### src/rtl/lc3_execute_stage.sv
// LC-3 execute stage: operand bypass, ALU, effective-address adder and the
// pipeline register feeding the memory-access and writeback stages.
module lc3_execute_stage #(
  parameter int DATA_W     = 16,
  parameter int REG_ADDR_W = 3
) (
  input  logic                  clock,
  input  logic                  reset,
  input  logic                  enable_execute,
  input  logic [DATA_W-1:0]     IR,
  input  logic [5:0]            E_control,
  input  logic [DATA_W-1:0]     npc_out,
  input  logic                  Mem_Control,
  input  logic [1:0]            W_Control,
  input  logic [DATA_W-1:0]     VSR1,
  input  logic [DATA_W-1:0]     VSR2,
  input  logic                  bypass_alu_1,
  input  logic                  bypass_alu_2,
  input  logic                  bypass_mem_1,
  input  logic                  bypass_mem_2,
  input  logic [DATA_W-1:0]     Mem_Bypass_Val,
  output logic [REG_ADDR_W-1:0] sr1,
  output logic [REG_ADDR_W-1:0] sr2,
  output logic [DATA_W-1:0]     aluout,
  output logic [DATA_W-1:0]     pcout,
  output logic [DATA_W-1:0]     M_Data,
  output logic [REG_ADDR_W-1:0] dr,
  output logic [2:0]            NZP,
  output logic [DATA_W-1:0]     IR_Exec,
  output logic [1:0]            W_Control_out,
  output logic                  Mem_Control_out
);

  logic [3:0]        opcode;
  logic [1:0]        alu_control;
  logic [1:0]        pcselect1;
  logic              pcselect2;
  logic              op2select;
  logic [DATA_W-1:0] op1, op2, opb, alu_res, offset, base, addr;
  logic              is_alu_op;

  logic [DATA_W-1:0]     aluout_q, aluout_d;
  logic [DATA_W-1:0]     pcout_q, pcout_d;
  logic [DATA_W-1:0]     m_data_q, m_data_d;
  logic [REG_ADDR_W-1:0] dr_q, dr_d;
  logic [2:0]            nzp_q, nzp_d;
  logic [DATA_W-1:0]     ir_exec_q;
  logic [1:0]            w_control_q;
  logic                  mem_control_q;

  assign opcode      = IR[15:12];
  assign alu_control = E_control[5:4];
  assign pcselect1   = E_control[3:2];
  assign pcselect2   = E_control[1];
  assign op2select   = E_control[0];

  assign sr1 = IR[8:6];
  // Stores read the source data register through port 2
  assign sr2 = (opcode == 4'b0011 || opcode == 4'b0111 || opcode == 4'b1011) ? IR[11:9] : IR[2:0];

  // aluout here is the previous result, giving back-to-back forwarding
  assign op1 = bypass_alu_1 ? aluout_q : (bypass_mem_1 ? Mem_Bypass_Val : VSR1);
  assign op2 = bypass_alu_2 ? aluout_q : (bypass_mem_2 ? Mem_Bypass_Val : VSR2);
  assign opb = op2select ? op2 : {{(DATA_W-5){IR[4]}}, IR[4:0]};

  always_comb begin
    alu_res = '0;
    case (alu_control)
      2'b00:   alu_res = op1 + opb;
      2'b01:   alu_res = op1 & opb;
      2'b10:   alu_res = ~op1;
      default: alu_res = '0;
    endcase
  end

  always_comb begin
    offset = '0;
    case (pcselect1)
      2'b00:   offset = {{(DATA_W-11){IR[10]}}, IR[10:0]};
      2'b01:   offset = {{(DATA_W-9){IR[8]}}, IR[8:0]};
      2'b10:   offset = {{(DATA_W-6){IR[5]}}, IR[5:0]};
      default: offset = '0;
    endcase
  end

  assign base      = pcselect2 ? npc_out : op1;
  assign addr      = base + offset;
  assign is_alu_op = (opcode == 4'b0001 || opcode == 4'b0101 || opcode == 4'b1001);

  always_comb begin
    aluout_d = is_alu_op ? alu_res : addr;
    pcout_d  = addr;
    m_data_d = op2;
    dr_d     = '0;
    nzp_d    = 3'b000;
    case (opcode)
      4'b0001, 4'b0101, 4'b1001, 4'b0010, 4'b0110, 4'b1010, 4'b1110: dr_d = IR[11:9];
      default: dr_d = '0;
    endcase
    if (opcode == 4'b0000)      nzp_d = IR[11:9];
    else if (opcode == 4'b1100) nzp_d = 3'b111;
  end

  always_ff @(posedge clock) begin
    if (!reset) begin
      aluout_q      <= '0;
      pcout_q       <= '0;
      m_data_q      <= '0;
      dr_q          <= '0;
      nzp_q         <= '0;
      ir_exec_q     <= '0;
      w_control_q   <= '0;
      mem_control_q <= 1'b0;
    end else if (enable_execute) begin
      aluout_q      <= aluout_d;
      pcout_q       <= pcout_d;
      m_data_q      <= m_data_d;
      dr_q          <= dr_d;
      nzp_q         <= nzp_d;
      ir_exec_q     <= IR;
      w_control_q   <= W_Control;
      mem_control_q <= Mem_Control;
    end
  end

  assign aluout          = aluout_q;
  assign pcout           = pcout_q;
  assign M_Data          = m_data_q;
  assign dr              = dr_q;
  assign NZP             = nzp_q;
  assign IR_Exec         = ir_exec_q;
  assign W_Control_out   = w_control_q;
  assign Mem_Control_out = mem_control_q;

endmodule

### config.mk
export PLATFORM = asap7
export DESIGN_NAME = lc3_execute_stage
export DESIGN_NICKNAME = d
export VERILOG_FILES = /design/src/rtl/lc3_execute_stage.sv
export SDC_FILE = /design/constraint.sdc
export NUM_CORES = 1
export LEC_CHECK = 0
export BUFFER_PORTS_ARGS = -buffer_cell BUFx4_ASAP7_75t_R
export CORE_ASPECT_RATIO = 1.1
export CORE_MARGIN = 1
export CORE_UTILIZATION = 51
export CORNER = BC
export CTS_CLUSTER_SIZE = 25
export DETAILED_ROUTE_END_ITERATION = 7
export PLACE_DENSITY = 0.73
export REMOVE_ABC_BUFFERS = 1
export SLEW_MARGIN = 20
export SYNTH_ARGS = -nofsm -noshare
export SYNTH_HDL_FRONTEND = slang
export SYNTH_SLANG_ARGS = --single-unit
export TNS_END_PERCENT = 1
### constraint.sdc
# times in ps, capacitances in fF
create_clock -name clock -period 400 [get_ports clock]
set_input_delay 20 -clock clock [delete_from_list [all_inputs] [get_ports clock]]
set_output_delay 20 -clock clock [all_outputs]
set_load 2 [all_outputs]
### asap7_excerpts/config.mk
# Some lines of asap7/config.mk
# A value set with ?= is a default, which the design's own settings replace.
export DONT_USE_CELLS          = *x1p*_ASAP7* *xp*_ASAP7*
export DONT_USE_CELLS          += SDF* ICG*
export PLACE_DENSITY ?= 0.60
export MIN_ROUTING_LAYER       ?= M2
export MIN_CLK_ROUTING_LAYER   ?= M4
export MAX_ROUTING_LAYER       ?= M7
### asap7_excerpts/tech.lef
# Some lines of asap7/lef/asap7_tech_1x_201209.lef
LAYER M2
  TYPE ROUTING ;
  DIRECTION HORIZONTAL ;
  WIDTH 0.018 ;
  PITCH 0.045 0.036 ;
END M2
LAYER M3
  TYPE ROUTING ;
  DIRECTION VERTICAL ;
  PITCH 0.036 ;
  WIDTH 0.018 ;
END M3
LAYER M4
  TYPE ROUTING ;
  DIRECTION HORIZONTAL ;
  PITCH 0.048 ;
  WIDTH 0.024 ;
END M4
LAYER M5
  TYPE ROUTING ;
  DIRECTION VERTICAL ;
  PITCH 0.048 ;
  WIDTH 0.024 ;
END M5
LAYER M6
  TYPE ROUTING ;
  DIRECTION HORIZONTAL ;
  PITCH 0.064 ;
  WIDTH 0.032 ;
END M6
LAYER M7
  TYPE ROUTING ;
  DIRECTION VERTICAL ;
  PITCH 0.064 ;
  WIDTH 0.032 ;
  TYPE ROUTING ;
  DIRECTION VERTICAL ;
END M7
# Some lines of asap7/lef/asap7sc7p5t_28_R_1x_220121a.lef
SITE asap7sc7p5t
  CLASS CORE ;
  SIZE 0.054 BY 0.270 ;
END asap7sc7p5t
### asap7_excerpts/setRC.tcl
# Some lines of asap7/setRC.tcl
# kohm/um and fF/um, for estimates until the routed wires are extracted.
set_layer_rc -layer M2 -resistance 4.62311E-02 -capacitance 1.84542E-01
set_layer_rc -layer M3 -resistance 3.63251E-02 -capacitance 1.53955E-01
set_layer_rc -layer M4 -resistance 2.03083E-02 -capacitance 1.89434E-01
set_layer_rc -layer M5 -resistance 1.93005E-02 -capacitance 1.71593E-01
set_layer_rc -layer M6 -resistance 1.18619E-02 -capacitance 1.76146E-01
set_layer_rc -layer M7 -resistance 1.25311E-02 -capacitance 1.47030E-01
set_wire_rc -signal -resistance 3.23151E-02 -capacitance 1.73323E-01
set_wire_rc -clock -resistance 5.13971E-02 -capacitance 1.44549E-01
### asap7_excerpts/cells.lib
/* Parts of the Liberty data used for synthesis and timing (excerpt, values as in the source). It
   holds, for a selection of cell families, the type with the most instances after synthesis of run
   1. It also covers part of the worst setup path after layout of run 1. Some of that path's arcs
   have their delay table, in full. Of an arc's conditions, only those that set its delay on the
   path are kept. Further tables are examples, with their first few index points only. Units and
   nominal conditions, the same in each file, are given once. Everything else is left out. */
/* asap7/lib/NLDM/asap7sc7p5t_INVBUF_RVT_FF_nldm_220122.lib.gz */
library (asap7sc7p5t_INVBUF_RVT_FF_nldm_211120) {
  delay_model : table_lookup;
  capacitive_load_unit (1,ff);
  leakage_power_unit : "1pW";
  time_unit : "1ps";
  voltage_unit : "1V";
  input_threshold_pct_fall : 50;
  input_threshold_pct_rise : 50;
  nom_temperature : 0;
  nom_voltage : 0.77;
  output_threshold_pct_fall : 50;
  output_threshold_pct_rise : 50;
  slew_lower_threshold_pct_fall : 10;
  slew_lower_threshold_pct_rise : 10;
  slew_upper_threshold_pct_fall : 90;
  slew_upper_threshold_pct_rise : 90;
  operating_conditions (PVT_0P77V_0C) {
    process : 1;
    temperature : 0;
    voltage : 0.77;
  }
  cell (INVx1_ASAP7_75t_R) {
    area : 0.04374;
    leakage_power () {
      value : 32.6162;
    }
    pin (Y) {
      direction : output;
      function : "!A";
    }
    pin (A) {
      direction : input;
      capacitance : 0.683716;
    }
  }
}
/* asap7/lib/NLDM/asap7sc7p5t_OA_RVT_FF_nldm_211120.lib.gz */
library (asap7sc7p5t_OA_RVT_FF_nldm_211120) {
  power_lut_template (power_template_7x7_x1) {
    variable_1 : input_transition_time;
    variable_2 : total_output_net_capacitance;
  }
  cell (OA211x2_ASAP7_75t_R) {
    area : 0.11664;
    leakage_power () {
      value : 109.87;
    }
    pin (Y) {
      direction : output;
      function : "(A1 * B * C) + (A2 * B * C)";
      internal_power () {
        related_pin : "C";
        when : "(!A1 * A2 * B)";
        rise_power (power_template_7x7_x1) {
          index_1 ("5, 10");
          index_2 ("1.44, 2.88, 5.76");
          values ( \
            "0.241871, 0.248194, 0.257926", \
            "0.239628, 0.245737, 0.255553" \
          );
        }
      }
    }
    pin (A1) {
      direction : input;
      capacitance : 0.541166;
    }
    pin (A2) {
      direction : input;
      capacitance : 0.570419;
    }
    pin (B) {
      direction : input;
      capacitance : 0.437017;
    }
    pin (C) {
      direction : input;
      capacitance : 0.447261;
    }
  }
}
/* asap7/lib/NLDM/asap7sc7p5t_SIMPLE_RVT_FF_nldm_211120.lib.gz */
library (asap7sc7p5t_SIMPLE_RVT_FF_nldm_250407) {
  lu_table_template (delay_template_7x7) {
    variable_1 : input_net_transition;
    variable_2 : total_output_net_capacitance;
  }
  power_lut_template (power_template_7x7) {
    variable_1 : input_transition_time;
    variable_2 : total_output_net_capacitance;
  }
  cell (AND2x2_ASAP7_75t_R) {
    area : 0.08748;
    cell_leakage_power : 91.3895;
    leakage_power () {
      value : 91.3895;
    }
    pin (Y) {
      direction : output;
      function : "(A * B)";
    }
    pin (A) {
      direction : input;
      capacitance : 0.565527;
    }
    pin (B) {
      direction : input;
      capacitance : 0.577011;
    }
  }
  cell (MAJx2_ASAP7_75t_R) {
    area : 0.13122;
    pin (Y) {
      direction : output;
      function : "(A * B) + (A * C) + (B * C)";
      timing () {
        related_pin : "A";
        timing_sense : positive_unate;
        timing_type : combinational;
        when : "(B * !C)";
        cell_fall (delay_template_7x7) {
          index_1 ("5, 10, 20, 40, 80, 160, 320");
          index_2 ("1.44, 2.88, 5.76, 11.52, 23.04, 46.08, 92.16");
          values ( \
            "18.768, 21.3224, 25.5238, 32.8546, 46.5503, 73.4063, 126.915", \
            "20.2179, 22.7598, 26.9633, 34.3086, 48.008, 74.8704, 128.399", \
            "23.2714, 25.7979, 30.0057, 37.354, 51.0568, 77.9251, 131.457", \
            "28.4215, 31.0341, 35.2946, 42.7146, 56.4508, 83.3088, 136.863", \
            "35.6157, 38.3269, 42.6991, 50.2154, 64.1117, 91.0343, 144.561", \
            "45.7707, 48.8351, 53.471, 61.0137, 74.8611, 101.799, 155.484", \
            "60.4572, 63.8265, 68.9357, 76.9184, 90.926, 117.731, 171.3" \
          );
        }
      }
    }
    pin (A) {
      direction : input;
      capacitance : 0.660089;
    }
    pin (B) {
      direction : input;
      capacitance : 1.2507;
    }
    pin (C) {
      direction : input;
      capacitance : 1.07706;
    }
  }
  cell (NAND2x1_ASAP7_75t_R) {
    area : 0.08748;
    cell_leakage_power : 73.0228;
    leakage_power () {
      value : 73.0228;
    }
    pin (Y) {
      direction : output;
      function : "(!A) + (!B)";
      internal_power () {
        related_pin : "B";
        rise_power (power_template_7x7) {
          index_1 ("5, 10");
          index_2 ("0.72, 1.44");
          values ( \
            "0.258992, 0.283162", \
            "0.236216, 0.257186" \
          );
        }
      }
    }
    pin (A) {
      direction : input;
      capacitance : 1.07898;
    }
    pin (B) {
      direction : input;
      capacitance : 1.08055;
    }
  }
  cell (OR4x1_ASAP7_75t_R) {
    area : 0.10206;
    pin (Y) {
      direction : output;
      function : "(A) + (B) + (C) + (D)";
      timing () {
        related_pin : "A";
        timing_sense : positive_unate;
        timing_type : combinational;
        cell_rise (delay_template_7x7) {
          index_1 ("5, 10, 20, 40, 80, 160, 320");
          index_2 ("0.72, 1.44, 2.88, 5.76, 11.52, 23.04, 46.08");
          values ( \
            "10.0691, 12.1481, 16.0471, 23.6553, 38.7687, 68.9426, 129.272", \
            "11.5078, 13.5893, 17.4997, 25.1135, 40.2362, 70.4116, 130.74", \
            "13.491, 15.614, 19.5577, 27.198, 42.3293, 72.5051, 132.837", \
            "15.9314, 18.0537, 22.0152, 29.6973, 44.8716, 75.047, 135.383", \
            "18.648, 20.8714, 24.8487, 32.5017, 47.6999, 77.9715, 138.309", \
            "21.0659, 23.5015, 27.6016, 35.2639, 50.4211, 80.5953, 141.073", \
            "21.474, 24.3033, 28.8119, 36.5817, 51.7419, 82.0844, 142.484" \
          );
        }
      }
    }
    pin (A) {
      direction : input;
      capacitance : 0.65693;
    }
    pin (B) {
      direction : input;
      capacitance : 0.613645;
    }
    pin (C) {
      direction : input;
      capacitance : 0.612334;
    }
    pin (D) {
      direction : input;
      capacitance : 0.630443;
    }
  }
}
/* asap7/lib/NLDM/asap7sc7p5t_SEQ_RVT_FF_nldm_220123.lib */
library (asap7sc7p5t_SEQ_RVT_FF_nldm_220123) {
  lu_table_template (delay_template_7x7) {
    variable_1 : input_net_transition;
    variable_2 : total_output_net_capacitance;
  }
  cell (DFFHQNx1_ASAP7_75t_R) {
    area : 0.2916;
    pin (QN) {
      direction : output;
      function : "IQN";
      timing () {
        related_pin : "CLK";
        timing_sense : non_unate;
        timing_type : rising_edge;
        cell_fall (delay_template_7x7) {
          index_1 ("5, 10, 20, 40, 80, 160, 320");
          index_2 ("0.72, 1.44, 2.88, 5.76, 11.52, 23.04, 46.08");
          values ( \
            "32.221, 35.789, 41.5655, 50.4255, 65.2031, 92.4605, 145.878", \
            "33.746, 37.3171, 43.095, 51.954, 66.7169, 93.9906, 147.409", \
            "36.461, 40.0331, 45.8049, 54.6668, 69.46, 96.7046, 150.123", \
            "40.3932, 43.9543, 49.7248, 58.5865, 73.3693, 100.627, 154.045", \
            "45.564, 49.1282, 54.8955, 63.7651, 78.5317, 105.809, 159.231", \
            "52.3004, 55.8437, 61.6145, 70.4879, 85.2735, 112.537, 165.966", \
            "60.604, 64.1543, 69.9242, 78.7897, 93.5819, 120.861, 174.31" \
          );
        }
      }
    }
    pin (CLK) {
      direction : input;
      capacitance : 0.52201;
    }
    pin (D) {
      direction : input;
      capacitance : 0.62135;
    }
    ff (IQN,IQNN) {
      clocked_on : "CLK";
      next_state : "!D";
    }
  }
}
# Cells and area after synthesis of run 1, for the excerpt's cell types
synth_cell_usage:
  columns: ["lib_cell", "n", "area_um2"]
  rows:
  - ["INVx1", 131, 5.730]
  - ["NAND2x1", 123, 10.760]
  - ["OA211x2", 84, 9.798]
  - ["AND2x2", 75, 6.561]
  - ["DFFHQNx1", 73, 21.287]
  - ["OR4x1", 13, 1.327]
  - ["MAJx2", 11, 1.443]
  - ["types not in the excerpt (43)", 526, 63.379]
  - ["total", 1036, 120.285]

# Slew, load and delay along the final worst setup path of run 1
# With extracted wires. A load is pins plus wire; the timer also models wire resistance, so a delay can differ from the table's value at that load.
layout_path_start:
  kind: "register to register"
  launch_clk_at_ps: 51.1
layout_path_arcs:
  columns: ["lib_cell", "arc", "edge_in_out", "input_wire_delay_ps", "in_slew_ps", "fanout", "load_fF", "cell_delay_ps"]
  rows:
  - ["DFFHQNx1", "CLK to QN", "rise to fall", 0.0, 22.7, 5, 5.97, 55.5]
  - ["INVx1", "A to Y", "fall to rise", 0.5, 40.4, 2, 1.56, 15.9]
  - ["AND3x1", "A to Y", "rise to rise", 0.1, 19.4, 1, 0.57, 19.1]
  - ["AO221x1", "C to Y", "rise to rise", 0.0, 8.7, 5, 4.42, 24.9]
  - ["AND2x2", "B to Y", "rise to rise", 0.4, 31.9, 1, 1.69, 21.2]
  - ["FAx1", "CI to CON", "rise to fall", 0.1, 9.7, 2, 2.01, 17.7]
  - ["MAJx2", "A to Y", "fall to fall", 0.2, 33.9, 1, 1.38, 26.7]
  - ["MAJx2", "C to Y", "fall to fall", 0.1, 9.3, 2, 2.49, 22.4]
  - ["OAI21x1", "A1 to Y", "fall to rise", 0.2, 12.0, 5, 4.31, 18.8]
  - ["AO21x1", "A1 to Y", "rise to rise", 0.7, 31.2, 5, 4.39, 26.1]
  - ["AND5x1", "E to Y", "rise to rise", 0.5, 30.1, 1, 0.74, 31.8]
  - ["OR4x1", "A to Y", "rise to rise", 0.0, 13.1, 1, 0.80, 12.3]
  - ["AND3x1", "C to Y", "rise to rise", 0.1, 8.0, 1, 0.74, 17.6]
layout_capture:
  arrival_ps: 364.0
  required_ps: 442.6
  path_slack_ps: 78.6

==> reports/qor.txt, run 1 <==
yosys warns: 1
Worst VDD drop: 0.00370 V
port bufs: 174
clock slew at reported path FFs: 23 ps
wire per inst: 2.57 um
global route overflow: 0
LEAKAGE: 89.3 nW
TritonCTS buffer count: 9
final setup TNS: 0 ps
Die Area: 301 um^2
FF+latch count, synth: 73
Fmax: 3110 MHz
Area Growth Syn to Fin: 16.9%
CTS resizes: 0
Nets: 1284
post-synthesis sequential area ratio: 17.7%
CP required: 443 ps
Post-Syn Area: 120 um^2
drt total wl: 3.37 mm
setup bufs post-CTS: 0
CTS tree: done
DPL Wire Length: 2.63 mm
total power: 1.18 mW
status: finished, final reports clean
largest net degree at the start of global routing: 73
initial core utilization: 51.8%
worst hold path type: in2reg
Cells after Synth: 1036
PD cells: 8420 mW/mm^2
vias per cell: 7.92
Slew HR: 62.1%
# hold bufs at CTS: 15
Overall Global Routing Usage: 13.3%
Antenna diodes: 0
Slew Viols, Final: 0
Max-Cap Viols: 0
Slew @ Worst Pin: 121 ps
Synth top area share: 17.7%
share of layout cells above drive strength 1: 45.9%
count leader, synth: INVx1
Most used DFF post-synth: DFFHQNx1
drt pass-1 iters: 4
min Tclk post-route: 321 ps
die width: 16.6 um
clk_skew: 4.39 ps
synth cell count leaders: 131 x INVx1, 123 x NAND2x1, 84 x OA211x2
IO Count: 175
endpoint class of the critical path: flop
GP Congestion: 0.617
distinct cell type count after synthesis: 50
WP data arrival: 364 ps
Clock Path Buffers: 2
H-tree Lvls: 3
Sink Count: 73
final worst path period share: 80.3%
Die Y-Extent: 18.1 um
final hold viol count: 0
vias in the first global route: 9355
setup repair after global routing missed its margin: false
DRT antenna net count: 0
Critical Path Start Type: flop
final setup fails: 0
syn avg cell area: 0.116 um^2
Iteration-0 DRC Markers: 193
drt drc: 0
async set-reset flop share out of synthesis: 0%
row cnt: 59
reg2reg setup slack: 79 ps
leading post-synthesis cells by cell area: DFFHQNx1 18%, NAND2x1 8.9%, OA211x2 8.1%
crit-path max FO: 5
Clk Latency, worst-skew pair: 52 ps
critical path class: reg2reg
Vias: 10400
cell taking the most area after synthesis: DFFHQNx1
global-route wire length before repair: 5.02 mm
core region area: 232 um^2
CTS Root Cell: BUFx4
-- cells in the final DEF (no fill, tap or decap), types with 17 or more instances in the layout --
| cell type | instances |
|---|---|
| AO221x1 | 21 |
| BUFx4 | 183 |
| AO21x1 | 65 |
| AO211x2 | 17 |
| INVx1 | 130 |
| XNOR2x2 | 24 |
| NAND2x1 | 123 |
| OA21x2 | 32 |
| DFFHQNx1 | 73 |
| NOR2x1 | 55 |
| OR3x1 | 24 |
| AND2x2 | 75 |
| OR2x2 | 29 |
| AND3x1 | 33 |
| OA211x2 | 84 |
| OA31x2 | 18 |
-- stage by stage --
stage          worst slack [ps]  cell area [um^2]  hold WS [ps]  std cells  utilization (%)
6_report                   78.6               141          3.82       1309             60.6
5_1_grt                    70.2               141          1.38       1309             60.6
4_1_cts                    80.8               141          2.42       1309             60.6
3_5_place_dp               58.0               137          41.7       1278             59.0
3_3_place_gp               61.7               137          41.9       1278             59.0
2_1_floorplan              91.4               115          19.5        976                -
-- metal layers --
metal	wire, um	global-route usage (%)
M2	1170	28.3
M3	1700	28.7
M4	384	3.88
M5	115	3.28
M6	0	0
M7	0	0
-- sequential cells by signal (all words and copies together), names as in the netlist --
name and count:
pcout 16, M_Data 16, W_Control_out 2, NZP 3, IR_Exec 16, aluout 16, Mem_Control_out 1, dr 3
-- final timing paths --
check | cells after the start | endpoint | startpoint
min reg2reg | 1 | pcout[7] | pcout[7]
max reg2reg | 12 | aluout[10] | aluout[0]
min | 3 | IR_Exec[13] | IR[13]
max | 12 | aluout[10] | aluout[0]
-- power breakdown --
part	switching, mW	internal, mW
registers	0.0220	0.306
clock network	0.133	0.101
logic	0.312	0.309
-- area by class of cell --
class	count	area, um^2
flip-flops and latches	73	21.3
repair buffers	199	19.8
clock inverters	6	1.09
fillers	1353	91.6
well taps	118	3.44
multi-input cells	770	87.8
inverters	133	5.88
clock buffers	10	1.36
-- worst max-delay path: stages, from the launching register on --
cell and delay, ps:
DFFHQNx1 55, INVx1 16, AND3x1 19, AO221x1 25, AND2x2 21, FAx1 18, MAJx2 27, MAJx2 22
OAI21x1 19, AO21x1 26, AND5x1 32, OR4x1 12, AND3x1 18
-- cells by family after synthesis --
family,after synthesis,synth area share (%)
adders and majority gates,13,1.54
xor gates and xnor gates,41,5.48
buffers and inverters,193,9.28
AOI/OAI and AO/OA,327,36.2
and+or+nand+nor,389,29.8
DFF,73,17.7
Power figures use the tool's default switching activity.
==> run 2, diff against run 1 <==
==> constraint.sdc (replaced) <==
# times in ps, capacitances in fF
create_clock -name clock -period 330 [get_ports clock]
set_input_delay 16.5 -clock clock [delete_from_list [all_inputs] [get_ports clock]]
set_output_delay 16.5 -clock clock [all_outputs]
set_load 2 [all_outputs]
==> run 2 against run 1 <==
  * Total power is 22% higher
  * Global-route usage increased by 0.27 points
  * Clock power increased by 22%
  * Sequential power grew 21%
  * Cell area is 1.6% higher
  * First-iteration DRC count up 38%
  * Worst setup slack got worse by 58 ps
  * Register-to-register slack got worse by 58 ps
  * Sequential share of layout area down 0.24 points
  * Sequential cell count unchanged
  * Combinational power increased by 23%
  * Critical path depth stayed put
==> reports/qor.txt, run 2 (same netlist as run 1, synthesis figures left out) <==
status: finished, final reports clean
drt total wl: 3.42 mm
WP data arrival: 352 ps
Die Area: 301 um^2
vias per cell: 7.87
setup bufs post-CTS: 0
Worst VDD drop: 0.00352 V
Max-Cap Viols: 0
Nets: 1307
setup repair after global routing missed its margin: false
DPL Wire Length: 2.74 mm
Finished Layout Cells: 1332
reg2reg setup slack: 20 ps
Iteration-0 DRC Markers: 266
port bufs: 174
Clk Latency, worst-skew pair: 51 ps
worst hold path type: in2reg
cell count after placement: 1297
Sink Count: 73
Slew @ Worst Pin: 128 ps
drt pass-1 iters: 6
LEAKAGE: 91.2 nW
initial core utilization: 51.8%
Antenna diodes: 0
Slew Viols, Final: 0
crit-path max FO: 5
r2r startpoint: aluout[0]
Slew HR: 59.9%
global-route wire length before repair: 5.12 mm
share of layout cells above drive strength 1: 47.0%
CP required: 372 ps
final setup fails: 0
Fmax: 3230 MHz
clk_skew: 4.05 ps
final setup TNS: 0 ps
Die Y-Extent: 18.1 um
Area Growth Syn to Fin: 18.8%
min Tclk post-route: 310 ps
drt drc: 0
Worst Setup SP: aluout[0]
Clock Path Buffers: 2
clock slew at reported path FFs: 24 ps
wire per inst: 2.57 um
FF-to-FF path depth: 12
DRT antenna net count: 0
row cnt: 59
commonest non-fill, non-tap cells in the layout: 183 x BUFx4, 130 x INVx1, 123 x NAND2x1
commonest non-fill, non-tap cell in the layout: BUFx4
CTS tree: done
endpoint class of the critical path: flop
TritonCTS buffer count: 9
GP Congestion: 0.659
CTS Root Cell: BUFx4
Overall Global Routing Usage: 13.5%
Util after Layout: 61.5%
PD cells: 10100 mW/mm^2
reg2reg end: aluout[10]
final worst path period share: 93.8%
H-tree Lvls: 3
global route overflow: 0
end point of the critical path: aluout[10]
IO Count: 175
Vias: 10500
final hold viol count: 0
core region area: 232 um^2
critical path class: reg2reg
vias in the first global route: 9458
largest net degree at the start of global routing: 73
Critical Path Start Type: flop
die width: 16.6 um
CTS resizes: 0
-- run 2: power breakdown --
| part | switching (mW) | total (mW) | internal (mW) |
|---|---|---|---|
| clock network | 0.162 | 0.286 | 0.123 |
| logic | 0.381 | 0.765 | 0.384 |
| registers | 0.0258 | 0.397 | 0.371 |
| total | 0.569 | 1.45 | 0.878 |
-- run 2: worst min-delay path by stage --
stage                       from          end  slack, ps  depth (start not counted)
final                      IR[5]   IR_Exec[5]          3                          3
after global routing       IR[5]   IR_Exec[5]          1                          3
after CTS                  IR[5]   IR_Exec[5]          2                          3
after detailed placement  IR[13]  IR_Exec[13]         44                          2
after global placement    IR[13]  IR_Exec[13]         43                          2
after floorplan            reset   aluout[10]         16                          1
-- run 2: worst max-delay path, stage by stage, from the launching register on --
cell      delay [ps]
DFFHQNx1          56
INVx1             15
AND3x1            19
AO221x1           17
AND2x2            18
FAx1              17
MAJx2             26
MAJx2             22
OAI21x1           19
AO21x1            27
AND5x1            33
OR4x1             13
AND3x1            18
-- run 2: area by class of cell --
| class | instances | area, um^2 |
|---|---|---|
| Inverter | 133 | 5.88 |
| Clock inverter | 6 | 1.11 |
| Sequential cell | 73 | 21.3 |
| Clock buffer | 10 | 1.36 |
| Timing Repair Buffer | 222 | 22.0 |
| Fill cell | 1305 | 89.3 |
| Tap cell | 118 | 3.44 |
| Multi-Input combinational cell | 770 | 87.8 |
-- run 2: what timing repair did --
| item | in CTS | in global routing |
|---|---|---|
| hold endpoints to repair | 21 | 0 |
| endpoints found under the setup margin | 0 | 0 |
| hold buffers | 19 | 0 |
-- run 2: metrics by stage --
step / instance area [um^2] / total power [mW] / hold slack, ps / setup WS [ps]
after floorplan: 115 / 0.957 / 16.0 / 21.4
after global placement: 139 / 1.16 / 43.3 / 15.5
after detailed placement: 139 / 1.16 / 43.6 / 13.7
after CTS: 143 / 1.45 / 1.55 / 23.3
after global routing: 143 / 1.49 / 1.01 / 10.1
final: 143 / 1.45 / 3.07 / 20.3
-- run 2: metal layers --
layer	vias up	wire length, um	global-route usage, %	part of all wire (%)
M7	-	0	0	0
M6	0	0	0	0
M5	0	150	4.17	4.4
M4	131	449	4.22	13
M3	787	1710	28.9	50
M2	5588	1110	28.4	32
M1	3982	-	-	-
==> run 3, diff against run 2 <==
==> constraint.sdc (replaced) <==
# times in ps, capacitances in fF
create_clock -name clock -period 330 [get_ports clock]
set_input_delay 66 -clock clock [delete_from_list [all_inputs] [get_ports clock]]
set_output_delay 66 -clock clock [all_outputs]
set_load 2 [all_outputs]
==> run 3 against run 2 <==
  * Register-to-register slack better by 9 ps
  * Sequential cell count is the same
  * Hold slack gained 35 ps
  * Largest cell class unchanged
  * Critical endpoint is now aluout[14]
  * Clock-buffer cell count unchanged
  * Largest power group unchanged
==> reports/qor.txt, run 3 (same netlist as run 1, synthesis figures left out) <==
endpoint class of the critical path: flop
area of the multi-input gates: 87.8 um^2
pre-CTS setup slack: -23.9 ps
Slew HR: 61.7%
Max-Cap Viols: 0
CTS resizes: 0
GP Congestion: 0.638
fin worst setup slack: 29.1 ps
CTS Root Cell: BUFx4
FF-to-FF path depth: 12
final hold viol count: 0
drt pass-1 iters: 4
Nets: 1448
vias per cell: 7.53
LEAKAGE: 103 nW
crit-path max FO: 7
Overall Global Routing Usage: 14.3%
port bufs: 174
worst hold path type: in2reg
global route overflow: 0
setup repair after global routing missed its margin: false
Reg area: 21.3 um^2
commonest non-fill, non-tap cells in the layout: 183 x BUFx4, 165 x BUFx3, 130 x INVx1
Sink Count: 73
global-route wire length before repair: 5.38 mm
Iteration-0 DRC Markers: 231
cell count after placement: 1457
DPL Wire Length: 2.95 mm
Slew @ Worst Pin: 122 ps
initial core utilization: 51.8%
routed length on M2: 1.20 mm
WP data arrival: 341 ps
reg2reg setup slack: 30 ps
end point of the critical path: aluout[14]
Fmax: 3320 MHz
core region area: 232 um^2
drt drc: 0
DRT antenna net count: 0
H-tree Lvls: 3
setup bufs post-CTS: 0
clk_skew: 4.08 ps
vias in the first global route: 10300
share of layout cells above drive strength 1: 52.5%
critical path class: in2reg
die width: 16.6 um
reg2reg end: aluout[10]
CTS tree: done
Clock Path Buffers: 2
Util after Layout: 67.3%
Slew Viols, Final: 0
PD cells: 10000 mW/mm^2
row cnt: 59
min Tclk post-route: 301 ps
drt total wl: 3.61 mm
Worst VDD drop: 0.00479 V
final setup fails: 0
Die Y-Extent: 18.1 um
status: finished, final reports clean
r2r startpoint: aluout[0]
wire per inst: 2.45 um
Clk Latency, worst-skew pair: 51 ps
final setup TNS: 0 ps
M3 wire length: 1.83 mm
largest net degree at the start of global routing: 73
Max Used Layer: M6
CP required: 370 ps
IO Count: 175
TritonCTS buffer count: 9
Filler Cells Inserted: 1341
commonest non-fill, non-tap cell in the layout: BUFx4
clock slew at reported path FFs: 22 ps
Area Growth Syn to Fin: 30.0%
M4 wire len: 430 um
Antenna diodes: 0
Finished Layout Cells: 1473
Worst Setup SP: bypass_mem_1
# hold bufs at CTS: 0
Vias: 11100
Die Area: 301 um^2
Critical Path Start Type: primary input
final worst path period share: 91.2%
==> run 3: layer usage <==
metal  GRT usage [%]  vias up
M5              3.79        7
M7                 0        -
M2              30.1     5883
M4              3.95      143
M1                 -     4264
M3              31.2      800
M6             0.163        0
==> run 3: metrics by stage <==
stage / instance area, um^2 / hold WS, ps / power, mW
6_report: 156 / 37.9 / 1.56
3_5_place_dp: 154 / 44.6 / 1.29
2_1_floorplan: 115 / 40.3 / 0.957
4_1_cts: 156 / 36.6 / 1.56
3_3_place_gp: 154 / 45.3 / 1.28
5_1_grt: 156 / 35.1 / 1.60
==> run 3: layout make-up <==
class | instances | area share, %
inverter | 133 | 3.76
timing repair buffer | 363 | 22.8
clock inverter | 6 | 0.559
multi-input combinational | 770 | 56.2
tap | 118 | 2.20
sequential | 73 | 13.6
clock buffer | 10 | 0.867
==> run 3: worst max-delay path: stages <==
cell and delay [ps]:
BUFx4 20, BUFx3 22, NAND2x2 7, OA211x2 31
NOR3x1 14, FAx1 22, OR4x1 36, AO31x2 19
AOI211x1 17, AO21x1 17, XNOR2x2 29, AO32x1 25
OAI21x1 10
==> run 3: report_power, final <==
| part | total [mW] | internal [mW] | switching, mW |
|---|---|---|---|
| clock network | 0.280 | 0.122 | 0.158 |
| registers | 0.398 | 0.371 | 0.0277 |
| logic | 0.885 | 0.477 | 0.408 |
| total | 1.56 | 0.970 | 0.593 |
==> run 3: worst min path at each step <==
stage | start | to | cells past startpoint
floorplan | pcout[7] | pcout[7] | 1
global placement | pcout[7] | pcout[7] | 1
detailed placement | pcout[7] | pcout[7] | 1
CTS | IR[13] | IR_Exec[13] | 2
global route | IR[13] | IR_Exec[13] | 2
finish | IR[13] | IR_Exec[13] | 2
